[src/rtl/spi_fsm.sv]
// Control FSM for the SPI memory peripheral: sequences address latch, shift-register
// parallel load, MISO buffer and data-memory write from chip-select and serial-clock edges.
module spi_fsm #(
  parameter int WIDTH  = 8,
  parameter int COUNTW = 4
) (
  input  logic              clk,
  input  logic              reset,
  input  logic              sClkEdge,
  input  logic              chipSelect,
  input  logic              readWriteBit,
  output logic              addrLatchEnable,
  output logic              srParallelLoad,
  output logic              misoBufferEnable,
  output logic              dmWriteEnable,
  output logic              busy,
  output logic [2:0]        stateOut,
  output logic [COUNTW-1:0] bitCount
);

  typedef enum logic [2:0] {
    IDLE        = 3'd0,
    GET_ADDR    = 3'd1,
    GOT_ADDR    = 3'd2,
    READ_LOAD   = 3'd3,
    READ_SHIFT  = 3'd4,
    WRITE_SHIFT = 3'd5,
    WRITE_MEM   = 3'd6,
    DONE        = 3'd7
  } state_t;

  localparam logic [COUNTW-1:0] LAST = COUNTW'(WIDTH - 1);

  state_t            state_q, state_d;
  logic [COUNTW-1:0] cnt_q, cnt_d;
  logic              ale_q, srl_q, miso_q, dmwe_q, busy_q;

  always_comb begin
    state_d = state_q;
    cnt_d   = cnt_q;
    // CS deassertion wins over any edge or pending strobe
    if (state_q != IDLE && chipSelect) begin
      state_d = IDLE;
      cnt_d   = '0;
    end else begin
      case (state_q)
        IDLE: if (!chipSelect) begin
          state_d = GET_ADDR;
          cnt_d   = '0;
        end
        GET_ADDR: if (sClkEdge) begin
          if (cnt_q == LAST) begin
            state_d = GOT_ADDR;
            cnt_d   = '0;
          end else cnt_d = cnt_q + 1'b1;
        end
        GOT_ADDR:  state_d = readWriteBit ? READ_LOAD : WRITE_SHIFT;
        READ_LOAD: state_d = READ_SHIFT;
        READ_SHIFT: if (sClkEdge) begin
          if (cnt_q == LAST) begin
            state_d = DONE;
            cnt_d   = '0;
          end else cnt_d = cnt_q + 1'b1;
        end
        WRITE_SHIFT: if (sClkEdge) begin
          if (cnt_q == LAST) begin
            state_d = WRITE_MEM;
            cnt_d   = '0;
          end else cnt_d = cnt_q + 1'b1;
        end
        WRITE_MEM: state_d = DONE;
        DONE:      state_d = DONE;
        default:   state_d = IDLE;
      endcase
    end
  end

  // Outputs are decoded from the next state so they register in step with state_q
  always_ff @(posedge clk) begin
    if (reset) begin
      state_q <= IDLE;
      cnt_q   <= '0;
      ale_q   <= 1'b0;
      srl_q   <= 1'b0;
      miso_q  <= 1'b0;
      dmwe_q  <= 1'b0;
      busy_q  <= 1'b0;
    end else begin
      state_q <= state_d;
      cnt_q   <= cnt_d;
      ale_q   <= (state_d == GOT_ADDR);
      srl_q   <= (state_d == READ_LOAD);
      miso_q  <= (state_d == READ_SHIFT);
      dmwe_q  <= (state_d == WRITE_MEM);
      busy_q  <= (state_d != IDLE);
    end
  end

  assign addrLatchEnable  = ale_q;
  assign srParallelLoad   = srl_q;
  assign misoBufferEnable = miso_q;
  assign dmWriteEnable    = dmwe_q;
  assign busy             = busy_q;
  assign stateOut         = state_q;
  assign bitCount         = cnt_q;

endmodule

[config.mk]
export PLATFORM = asap7
export DESIGN_NAME = spi_fsm
export DESIGN_NICKNAME = d
export VERILOG_FILES = /design/src/rtl/spi_fsm.sv
export SDC_FILE = /design/constraint.sdc
export NUM_CORES = 1
export LEC_CHECK = 0
export BUFFER_PORTS_ARGS = -buffer_cell BUFx2_ASAP7_75t_R
export CAP_MARGIN = 20
export CORE_MARGIN = 1
export CORE_UTILIZATION = 50
export CORNER = TC
export CTS_CLUSTER_DIAMETER = 10
export CTS_CLUSTER_SIZE = 24
export DETAILED_ROUTE_END_ITERATION = 16
export GPL_TIMING_DRIVEN = 0
export PLACE_DENSITY = 0.76
export REMOVE_ABC_BUFFERS = 1
export SETUP_SLACK_MARGIN = 40.0
export SLEW_MARGIN = 5
export SYNTH_ARGS = -nofsm -noshare
export SYNTH_HDL_FRONTEND = slang
export SYNTH_SLANG_ARGS = --single-unit
[constraint.sdc]
# times in ps, capacitances in fF
create_clock -name clk -period 500 [get_ports clk]
set_clock_uncertainty 15 [all_clocks]
set_input_delay 100 -clock clk [delete_from_list [all_inputs] [get_ports clk]]
set_output_delay 100 -clock clk [all_outputs]
set_load 5 [all_outputs]
* Word level (Yosys, flattened, before mapping)
Index checks and enable logic that the tools add are counted.
** Operators by class
- Reductions and logical operators :: 9
- Eq/ne operators :: 14
- Add/subtract/negate cells :: 1
- Multiplexer cells :: 14
** Operators by type and width (count)
- two-way mux 3 bit :: 9
- one-hot mux 3 bit (7 select lines) :: 1
- == test 3 bit (second input constant) :: 6
- == test 3 x 2 -> 1 bit (second input constant) :: 4
- two-way mux 4 bit :: 3
- one-hot mux 4 bit (2 select lines) :: 1
- nonzero test 3 bit :: 2
- adder 4 x 1 -> 4 bit (second input constant) :: 1
- == test 4 x 3 -> 1 bit (second input constant) :: 1
- OR reduction 2 bit :: 2
- == test 3 x 1 -> 1 bit (second input constant) :: 1
- logical NOT 3 bit :: 1
- AND reduction 3 bit :: 1
- OR reduction 3 bit :: 1
- inequality test 2 x 1 -> 1 bit (second input constant) :: 1
- inequality test 2 bit (second input constant) :: 1
- nonzero test 2 bit :: 1
- logical AND 1 bit :: 1
** Word-level totals
- Bits of input ports :: 5
- Bits in registers :: 12
- Logic and storage cells :: 45
- Output and inout bits :: 12

* Depth between registers and ports, before layout
Gate-level depths: netlist (run 1).
- Depth after elaboration :: 6
- Gate-level depth with buffers :: 6
- Depth with buffers taken out :: 5

* Least setup slack after synthesis (run 1)
Ideal clock, no wire load.
- Path type :: input port to flip-flop
- From :: input port chipSelect
- To :: register miso_q (netlist: misoBufferEnable)
- Path slack :: 225.5 ps
- Stages :: 6
- Buffers on the path :: 1
- Data arrival time :: 239.3 ps
- Required time :: 464.9 ps
- Library setup time :: 20.1 ps
- Cell sequence :: BUFx2 > INVx1 > NAND2x1 > AND4x1 > OR2x6 > OA211x2
** Between the ends
- Word-level cells in the longest chain between the ends :: 4
- Elaborated cells between the ends (all ways) :: 5
- Classes of those cells :: eq/ne (1); mux (3); reduce/logical (1)
** Ends and longest elaborated chain
- start: declaration :: line 10 : input logic chipSelect,
- two-way mux 3 bit :: line 47 : IDLE: if (!chipSelect) begin
- one-hot mux 3 bit (7 select lines) :: line 46 : case (state_q)
- two-way mux 3 bit * :: line 42 : if (state_q != IDLE && chipSelect) begin
- == test 3 bit * :: line 93 : miso_q <= (state_d == READ_SHIFT);
- end signal: assignment :: line 93
- end: declaration :: line 36 : logic ale_q, srl_q, miso_q, dmwe_q, busy_q;
Every way passes the cells marked *; elsewhere a longest branch is shown, timed or not.
A chain may end at the register's enable or synchronous reset.

* Final worst setup path (run 1)
- From :: register state_q[2] (netlist: stateOut[2])
- To :: output port stateOut[2]
** RTL lines
- start: declaration :: line 34 : state_t state_q, state_d;
- start signal: assignment :: line 89 : state_q <= state_d;
- end: declaration :: line 17 : output logic [2:0] stateOut,
No word-level cell between the ends.

==> results.ini, run 1 <==
[status]
status=completed

[layout]
num-fill-cells=94
num-nets-final=95
drive_above_1_share_pct=35.2
final_area_sq_um=10.7
synthToLayoutAreaGrowth_pct=24.4
n_antenna_cell=0
mostFrequentLayoutCells=BUFx2, INVx1, DFFHQNx1
final_common_cell=BUFx2

[floorplan]
start_util_pct=51.8
fp.dieArea_sq_um=37.8
core_sq_um=16.6
rows=15
io_pins=17
die_x_um=6.15
die_h_um=6.15

[worst_setup_path]
arrival_ps=176
crit_path_start_kind=register
reg2reg_setup_slack_ps=249
crit_fanout=6
worstPathRequired_ps=385
path_class=register to output port
cp-end-kind=output port

[grt]
grt_use_total_pct=4.68
grt_max_degree=10
grt_pass1_vias=589
grt_overflow=0
grt_pass1_wl_um=216

[cts]
postCtsSetupBuffers=0
ctsResizeCount=0
ctsHoldBuffers=0
clk_path_buf_depth=2
root_buffer=BUFx2
cts_tree=built
cts_max_level=1
clkLatencyLatePin_ps=40
numCtsBuffers=3
clkSlewWorstSetupHoldPaths_ps=21
clock_sinks=12

[synthesis]
yosysSeqAreaShare_pct=40.7
syn_inst=71
avgSynthCellArea_sq_um=0.121
synthDistinctLibCells=22
syn_area_sq_um=8.60
yosysWarnings=1
synth_seq_cells=12

[routing]
drtAntennaViolNets=0
drt-m2-wl_um=45
drt_iter0_drc=5
vias_per_cell=4.92
drc=0
first_pass_iters=2
post_drt_wl_per_cell_um=1.07
wl_m3_um=56
wl_um=126
route.m4.wl_um=11
via_count=580

[power_and_ir_drop]
power_density_nw_per_um2=4820
power.leakage_nw=9.12
finalPower_mw=0.0516
peakVddDrop_mv=1.00

[sta]
layout_min_cycle_time_ps=291
fin_hold_ws_ps=45.6
post-route-period-util_pct=58.2
hold_viol_final=0
finalSetupViolCount=0
drv_slew=0
timing.slew.headroom_pct=77.5
fmax_mhz=3440
worstMarginPinSlew_ps=71.9
setup_tns_ps=0
rsz0062_at_grt=false

[placed_design]
dp_hpwl_um=103
io_buffers=16
gp_congestion=0.484
dpl_cell_area_sq_um=10.5

[min_path]
hold_path_class=register to register

[run]
max-cap-violations=0

[power by group]
part           switching, mW  internal (mW)
clock                0.00856        0.00620
combinational        0.00427        0.00298
sequential          0.000707         0.0289
[through the flow]
| stage | util [%] | cells | setup WS [ps] |
|---|---|---|---|
| 6_report | 64.4 | 118 | 209 |
| 4_1_cts | 64.4 | 118 | 210 |
| 3_5_place_dp | 63.1 | 115 | 209 |
| 3_3_place_gp | 63.1 | 115 | 210 |
| 5_1_grt | 64.4 | 118 | 203 |
| 2_1_floorplan | - | 69 | 236 |
[synth_stat cells]
| cell type | number | share of area (%) |
|---|---|---|
| NOR2x1 | 6 | 6.1 |
| BUFx3 | 1 | 1.0 |
| AND3x2 | 1 | 1.2 |
| BUFx2 | 1 | 0.85 |
| INVx1 | 14 | 7.1 |
| OR2x6 | 1 | 2.0 |
| OR2x2 | 1 | 1.0 |
| AO21x1 | 3 | 3.1 |
| INVx2 | 2 | 1.4 |
| OR5x1 | 1 | 1.4 |
| AND3x1 | 3 | 3.1 |
| AND2x2 | 2 | 2.0 |
| OA211x2 | 2 | 2.7 |
| OR4x1 | 2 | 2.4 |
| NAND2x1 | 5 | 5.1 |
| AOI21x1 | 2 | 2.7 |
| NOR3x2 | 1 | 3.4 |
| DFFHQNx1 | 12 | 41 |
| AOI211x1 | 1 | 2.0 |
| AND4x1 | 2 | 2.4 |
| OA21x2 | 2 | 2.4 |
| OR3x1 | 6 | 6.1 |
[critical path: stages, from the launching register on]
cell and delay, ps:
DFFHQNx1 73, INVx1 29, BUFx2 34
[worst paths after layout]
path / start / endpoint / depth (start not counted)
worst max-delay path: stateOut[2]$_SDFF_PP0_ / stateOut[2] / 2
worst min-delay path: bitCount[3]$_SDFFE_PP0P_ / bitCount[3]$_SDFFE_PP0P_ / 1
worst max register to register: bitCount[0]$_SDFFE_PP0P_ / srParallelLoad$_SDFF_PP0_ / 5
worst min register to register: bitCount[3]$_SDFFE_PP0P_ / bitCount[3]$_SDFFE_PP0P_ / 1
[per-layer routing]
metal  GRT usage (%)  vias up  part of all wire, %
M2              8.76      285                   36
M3              8.56       20                   44
M6                 0        0                    0
M5              4.25        0                  9.5
M7                 0        -                    0
M4              1.77       12                  8.7
M1                 -      263                    -
[logic make-up (layout without fill, tap and decap cells)]
kind of cell / Yosys count / in the layout / synth area share [%]
and+or+nand+nor: 31 / 31 / 36.1
buffers and inverters: 18 / 35 / 10.3
DFF: 12 / 12 / 40.7
AOI/OAI and AO/OA: 10 / 10 / 12.9
[final cells by class]
type / instances / area [sq um] / area share (%)
flip-flops and latches: 12 / 3.50 / 32.7
repair buffers: 16 / 1.17 / 10.9
multi-input cells: 41 / 4.21 / 39.4
clock buffers: 3 / 0.219 / 2.04
well taps: 30 / 0.875 / 8.17
inverters: 16 / 0.729 / 6.81
[state kept, by name, summed over array words and instances (netlist names)]
name	flops
misoBufferEnable	1
busy	1
bitCount	4
stateOut	3
dmWriteEnable	1
addrLatchEnable	1
srParallelLoad	1
Note: power is estimated with default switching activity, not from simulation.
==> run 2: changes to the inputs <==
--- a/config.mk
+++ b/config.mk
@@ -8,13 +8,13 @@
 export BUFFER_PORTS_ARGS = -buffer_cell BUFx2_ASAP7_75t_R
 export CAP_MARGIN = 20
 export CORE_MARGIN = 1
-export CORE_UTILIZATION = 50
+export CORE_UTILIZATION = 46
 export CORNER = TC
 export CTS_CLUSTER_DIAMETER = 10
 export CTS_CLUSTER_SIZE = 24
 export DETAILED_ROUTE_END_ITERATION = 16
 export GPL_TIMING_DRIVEN = 0
-export PLACE_DENSITY = 0.76
+export PLACE_DENSITY = 0.74
 export REMOVE_ABC_BUFFERS = 1
 export SETUP_SLACK_MARGIN = 40.0
 export SLEW_MARGIN = 5
==> constraint.sdc (replaced) <==
# times in ps, capacitances in fF
create_clock -name clk -period 240 [get_ports clk]
set_clock_uncertainty 15 [all_clocks]
set_input_delay 48 -clock clk [delete_from_list [all_inputs] [get_ports clk]]
set_output_delay 48 -clock clk [all_outputs]
set_load 5 [all_outputs]
==> results.ini, run 2 (same netlist as run 1, synthesis figures left out) <==
[sta]
worstMarginPinSlew_ps=43.2  ; -28.7 ps
fin_ws_ps=-6.03  ; -215 ps
drv_slew=0  ; unchanged
layout_min_cycle_time_ps=246
timing.slew.headroom_pct=86.5  ; +9.0 points
finalSetupViolCount=2  ; +2
setup_tns_ps=-9.11  ; -9.11 ps
fin_hold_ws_ps=9.37  ; -36.3 ps
post-route-period-util_pct=103
rsz0062_at_grt=true
fmax_mhz=4060
hold_viol_final=0  ; unchanged

[cts]
ctsHoldBuffers=0  ; unchanged
cts_max_level=1  ; unchanged
root_buffer=BUFx2
numCtsBuffers=3  ; unchanged
clkLatencyLatePin_ps=40  ; about the same
clock_sinks=12  ; unchanged
cts_tree=built
clk_path_buf_depth=2  ; unchanged
clkSlewWorstSetupHoldPaths_ps=21  ; about the same

[power_and_ir_drop]
swShare_pct=26.2  ; -0.042 points
combPwrFrac_pct=17.9  ; +3.8 points
power.internal_mw=0.0829  ; +120%
p_seq_share_pct=54.8  ; -2.6 points
power_density_nw_per_um2=8970  ; +86%
peakVddDrop_mv=3.53  ; +250%
p_clk_share_pct=27.4  ; -1.2 points
power.leakage_nw=13.7  ; +50%
p_switching_mw=0.0294  ; +120%
finalPower_mw=0.112  ; +120%

[routing]
route.m4.wl_um=9  ; -18%
first_pass_iters=2  ; unchanged
wl_m3_um=82  ; +46%
drt-m2-wl_um=61  ; +36%
via_count=663  ; +14%
drtAntennaViolNets=0  ; unchanged
drc=0  ; unchanged
post_drt_wl_per_cell_um=1.23  ; +16%
vias_per_cell=5.02  ; +2.2%
wl_um=163  ; +29%
drt_iter0_drc=1  ; -4

[worst_setup_path]
worstPathRequired_ps=255  ; -130 ps
arrival_ps=261  ; +85 ps
path_class=register to register
cp-end-kind=register
crit_path_start_kind=register
crit_fanout=5  ; -1

[grt]
grt_overflow=0  ; unchanged
grt_pass1_vias=633  ; +7.5%
grt_max_degree=10  ; unchanged
grt_pass1_wl_um=259  ; +20%
grt_use_total_pct=5.13  ; +0.45 points

[placed_design]
gp_congestion=0.477  ; -1.6%
dpl_cell_area_sq_um=10.5  ; unchanged
place_ws_ps=-15.8  ; -225 ps
io_buffers=16  ; unchanged
dp_hpwl_um=109  ; +6.2%

[floorplan]
die_h_um=6.32  ; +2.9%
rows=15  ; unchanged
fp.dieArea_sq_um=40.0  ; +5.8%
start_util_pct=49.8  ; -2.0 points
die_x_um=6.32  ; +2.9%
core_sq_um=17.3  ; +3.9%
io_pins=17  ; unchanged

[layout]
mostFrequentLayoutCells=BUFx3, BUFx2, DFFHQNx1
num-nets-final=109  ; +15%
largest_reg_flops=4  ; unchanged
final_common_cell=BUFx3
synthToLayoutAreaGrowth_pct=45.6
final_area_sq_um=12.5  ; +17%
drive_above_1_share_pct=49.0  ; +14 points
n_antenna_cell=0  ; unchanged

[run]
max-cap-violations=0  ; unchanged

[status]
status=complete, but fails checks
violations=setup timing

[min_path]
hold_path_class=input pin to register

[run 2: cell types whose count changed in the layout (fill, tap and decap cells not counted), moves of 3 or more]
cell	change
BUFx2	-7
BUFx3	+15
BUFx6f	+6
INVx1	-4
INVx3	+3
[run 2: repair_timing]
item / in CTS / in global routing
endpoints found under the hold margin: 0 / 0
resized for setup: 26 / 1
setup buffers: 10 / 4
endpoints found under the setup margin: 17 / 17
pin swaps: 0 / 2
[run 2: layout make-up]
| type | instances | area [sq um] |
|---|---|---|
| Clock buffer | 3 | 0.219 |
| Fill cell | 104 | 4.75 |
| Tap cell | 30 | 0.875 |
| Multi-Input combinational cell | 41 | 4.21 |
| Inverter | 16 | 0.860 |
| Timing Repair Buffer | 30 | 2.84 |
| Sequential cell | 12 | 3.51 |
[run 2: path summary, 6_finish.rpt]
path                       startpoint                         to  slack [ps]  cells after the start
max          bitCount[2]$_SDFFE_PP0P_  srParallelLoad$_SDFF_PP0_          -6                      5
min                             reset            busy$_SDFF_PP0_           9                      2
min reg2reg  bitCount[3]$_SDFFE_PP0P_   bitCount[3]$_SDFFE_PP0P_          61                      2
max reg2reg  bitCount[2]$_SDFFE_PP0P_  srParallelLoad$_SDFF_PP0_          -6                      5
[run 2: power by group through the flow]
stage,registers (mW),clock network [mW],logic (mW)
2_1_floorplan,0.0637,0,0.0112
3_3_place_gp,0.0639,0,0.0150
3_5_place_dp,0.0640,0,0.0152
4_1_cts,0.0616,0.0312,0.0187
5_1_grt,0.0615,0.0328,0.0208
6_report,0.0615,0.0307,0.0200
[run 2: critical path, stage by stage (launching register included)]
cell      delay (ps)
DFFHQNx1          57
OR3x1             38
OR4x1             45
AND3x2            27
OR3x1             38
NOR3x2            15
[run 2: stage by stage]
stage,utilization [%],cells
3_3_place_gp,60.7,115
3_5_place_dp,60.7,115
4_1_cts,70.4,128
5_1_grt,72.5,132
2_1_floorplan,-,69
6_report,72.5,132
[run 2: metal layers]
metal	part of all wire, %	track usage, %
M7	0	0
M6	0	0
M5	6.1	3.58
M4	5.5	1.86
M3	50	10.0
M2	37	9.81
==> run 3: changes to the inputs <==
--- a/config.mk
+++ b/config.mk
@@ -8,13 +8,13 @@
 export BUFFER_PORTS_ARGS = -buffer_cell BUFx2_ASAP7_75t_R
 export CAP_MARGIN = 20
 export CORE_MARGIN = 1
-export CORE_UTILIZATION = 46
+export CORE_UTILIZATION = 50
 export CORNER = TC
 export CTS_CLUSTER_DIAMETER = 10
 export CTS_CLUSTER_SIZE = 24
 export DETAILED_ROUTE_END_ITERATION = 16
 export GPL_TIMING_DRIVEN = 0
-export PLACE_DENSITY = 0.74
+export PLACE_DENSITY = 0.76
 export REMOVE_ABC_BUFFERS = 1
 export SETUP_SLACK_MARGIN = 40.0
 export SLEW_MARGIN = 5
==> constraint.sdc (replaced) <==
# times in ps, capacitances in fF
create_clock -name clk -period 238 [get_ports clk]
set_clock_uncertainty 15 [all_clocks]
set_input_delay 47.6 -clock clk [delete_from_list [all_inputs] [get_ports clk]]
set_output_delay 47.6 -clock clk [all_outputs]
set_load 5 [all_outputs]
==> results.ini, run 3 (same netlist as run 1, synthesis figures left out) <==
[grt]
grt_pass1_vias=616  ; -2.7%
grt_max_degree=10  ; unchanged
grt_use_total_pct=5.03  ; -0.10 points
grt_overflow=0  ; unchanged
grt_pass1_wl_um=230  ; -11%

[layout]
fin_cells=126  ; -4.5%
mostFrequentLayoutCells=INVx1, BUFx2, DFFHQNx1
num-nets-final=103  ; -5.5%
final_area_sq_um=11.9  ; -5.4%
n_antenna_cell=0  ; unchanged
drive_above_1_share_pct=42.7  ; -6.3 points
seq_area_sq_um=3.51  ; unchanged
num-fill-cells=81  ; -22%
final_common_cell=INVx1
final_util_pct=71.3  ; -1.2 points
synthToLayoutAreaGrowth_pct=37.8
multi_input_comb_area_sq_um=4.21  ; unchanged
largest_reg_flops=4  ; unchanged

[run]
max-cap-violations=0  ; unchanged

[worst_setup_path]
crit_path_start_kind=register
worst_r2r_path_depth=5  ; unchanged
cp-end-kind=register
timing.critical_path.slowest_stage_cell=DFFHQNx1
arrival_ps=262  ; about the same
crit_fanout=5  ; unchanged
critPathTopFamily=simple AND/OR/NAND/NOR gates
path_class=register to register
worstPathRequired_ps=253  ; -2 ps
cp_slowest_stage_delay_ps=56  ; about the same
path_cells=OR3x1 > OR4x1 > AND3x2 > OR3x1 > NOR3x2
critPathBufInv=0  ; unchanged
path_depth=5  ; unchanged
path_common_cell=OR3x1

[placed_design]
io_buffers=16  ; unchanged
numPlacedInstances=115  ; unchanged
dpl_cell_area_sq_um=10.5  ; unchanged
dp_hpwl_um=103  ; -5.9%
gp_congestion=0.484  ; +1.6%

[sta]
setup_tns_ps=-13.7  ; -4.62 ps
fmax_mhz=4050  ; -0.29%
layout_min_cycle_time_ps=247  ; +0.712 ps
timing.slew.headroom_pct=85.5  ; -0.96 points
rsz0062_at_grt=true
drv_slew=0  ; unchanged
fin_ws_ps=-8.74  ; -2.71 ps
hold_viol_final=0  ; unchanged
worstMarginPinSlew_ps=46.3  ; +3.08 ps
finalSetupViolCount=2  ; unchanged
fin_hold_ws_ps=8.70  ; -0.670 ps
post-route-period-util_pct=104  ; +1.2 points

[cts]
cts_tree=built
numCtsBuffers=3  ; unchanged
clock_sinks=12  ; unchanged
clkSlewWorstSetupHoldPaths_ps=20  ; about the same
clkLatencyLatePin_ps=40  ; about the same
ctsHoldBuffers=0  ; unchanged
root_buffer=BUFx2
cts_max_level=1  ; unchanged
clk_path_buf_depth=2  ; unchanged

[routing]
post_drt_wl_per_cell_um=1.10  ; -11%
drt-m2-wl_um=51  ; -16%
route.m4.wl_um=11  ; +22%
dr.max_layer_used=M5
first_pass_iters=1  ; -1
drtAntennaViolNets=0  ; unchanged
vias_per_cell=5.13  ; +2.2%
drt_iter0_drc=0  ; -1
via_count=647  ; -2.4%
drc=0  ; unchanged
wl_m3_um=63  ; -23%
wl_um=138  ; -15%

[floorplan]
start_util_pct=51.8  ; +2.0 points
io_pins=17  ; unchanged
core_sq_um=16.6  ; -3.8%
die_h_um=6.15  ; -2.8%
rows=15  ; unchanged
fp.dieArea_sq_um=37.8  ; -5.5%
die_x_um=6.15  ; -2.8%

[power_and_ir_drop]
peakVddDrop_mv=2.23  ; -37%
power.leakage_nw=11.9  ; -13%
power_density_nw_per_um2=9520  ; +6.2%

[min_path]
hold_path_class=input pin to register
holdPathStages=2  ; unchanged

[status]
status=complete, but fails checks
violations=setup timing

==> run 3: per-stage QoR <==
stage,power [mW],setup WS [ps]
4_1_cts,0.112,-6.10
3_3_place_gp,0.0796,-16.6
6_report,0.113,-8.74
3_5_place_dp,0.0797,-16.6
5_1_grt,0.116,-14.4
2_1_floorplan,0.0755,-13.8
==> run 3: path summary, 6_finish.rpt <==
check	start	end	slack [ps]
max	bitCount[1]$_SDFFE_PP0P_	srParallelLoad$_SDFF_PP0_	-9
min	reset	busy$_SDFF_PP0_	9
max reg2reg	bitCount[1]$_SDFFE_PP0P_	srParallelLoad$_SDFF_PP0_	-9
min reg2reg	bitCount[3]$_SDFFE_PP0P_	bitCount[3]$_SDFFE_PP0P_	46
==> run 3: area by class of cell <==
type	count	area share [%]
multi-input cells	41	35.5
flip-flops and latches	12	29.6
repair buffers	24	19.1
well taps	30	7.38
inverters	16	6.52
clock buffers	3	1.85
==> run 3: per-layer routing <==
layer / vias up / global-route usage (%)
M5: 0 / 4.00
M3: 31 / 9.46
M7: - / 0
M6: 0 / 0
M2: 324 / 9.40
M1: 279 / -
M4: 13 / 2.13
==> run 3: power by group <==
group	total, mW	leakage [nW]	internal, mW	switching [mW]
Combinational	0.0200	9.04	0.00978	0.0103
Clock	0.0308	0.205	0.0130	0.0178
Sequential	0.0620	2.70	0.0608	0.00116
==> run 3: what timing repair did <==
| item | 4_1_cts | 5_1_grt |
|---|---|---|
| gates resized for setup | 12 | 5 |
| pin swaps | 0 | 1 |
| setup buffers | 7 | 1 |
| hold endpoints to repair | 0 | 0 |
| cloned | 0 | 0 |
| endpoints found under the setup margin | 17 | 19 |
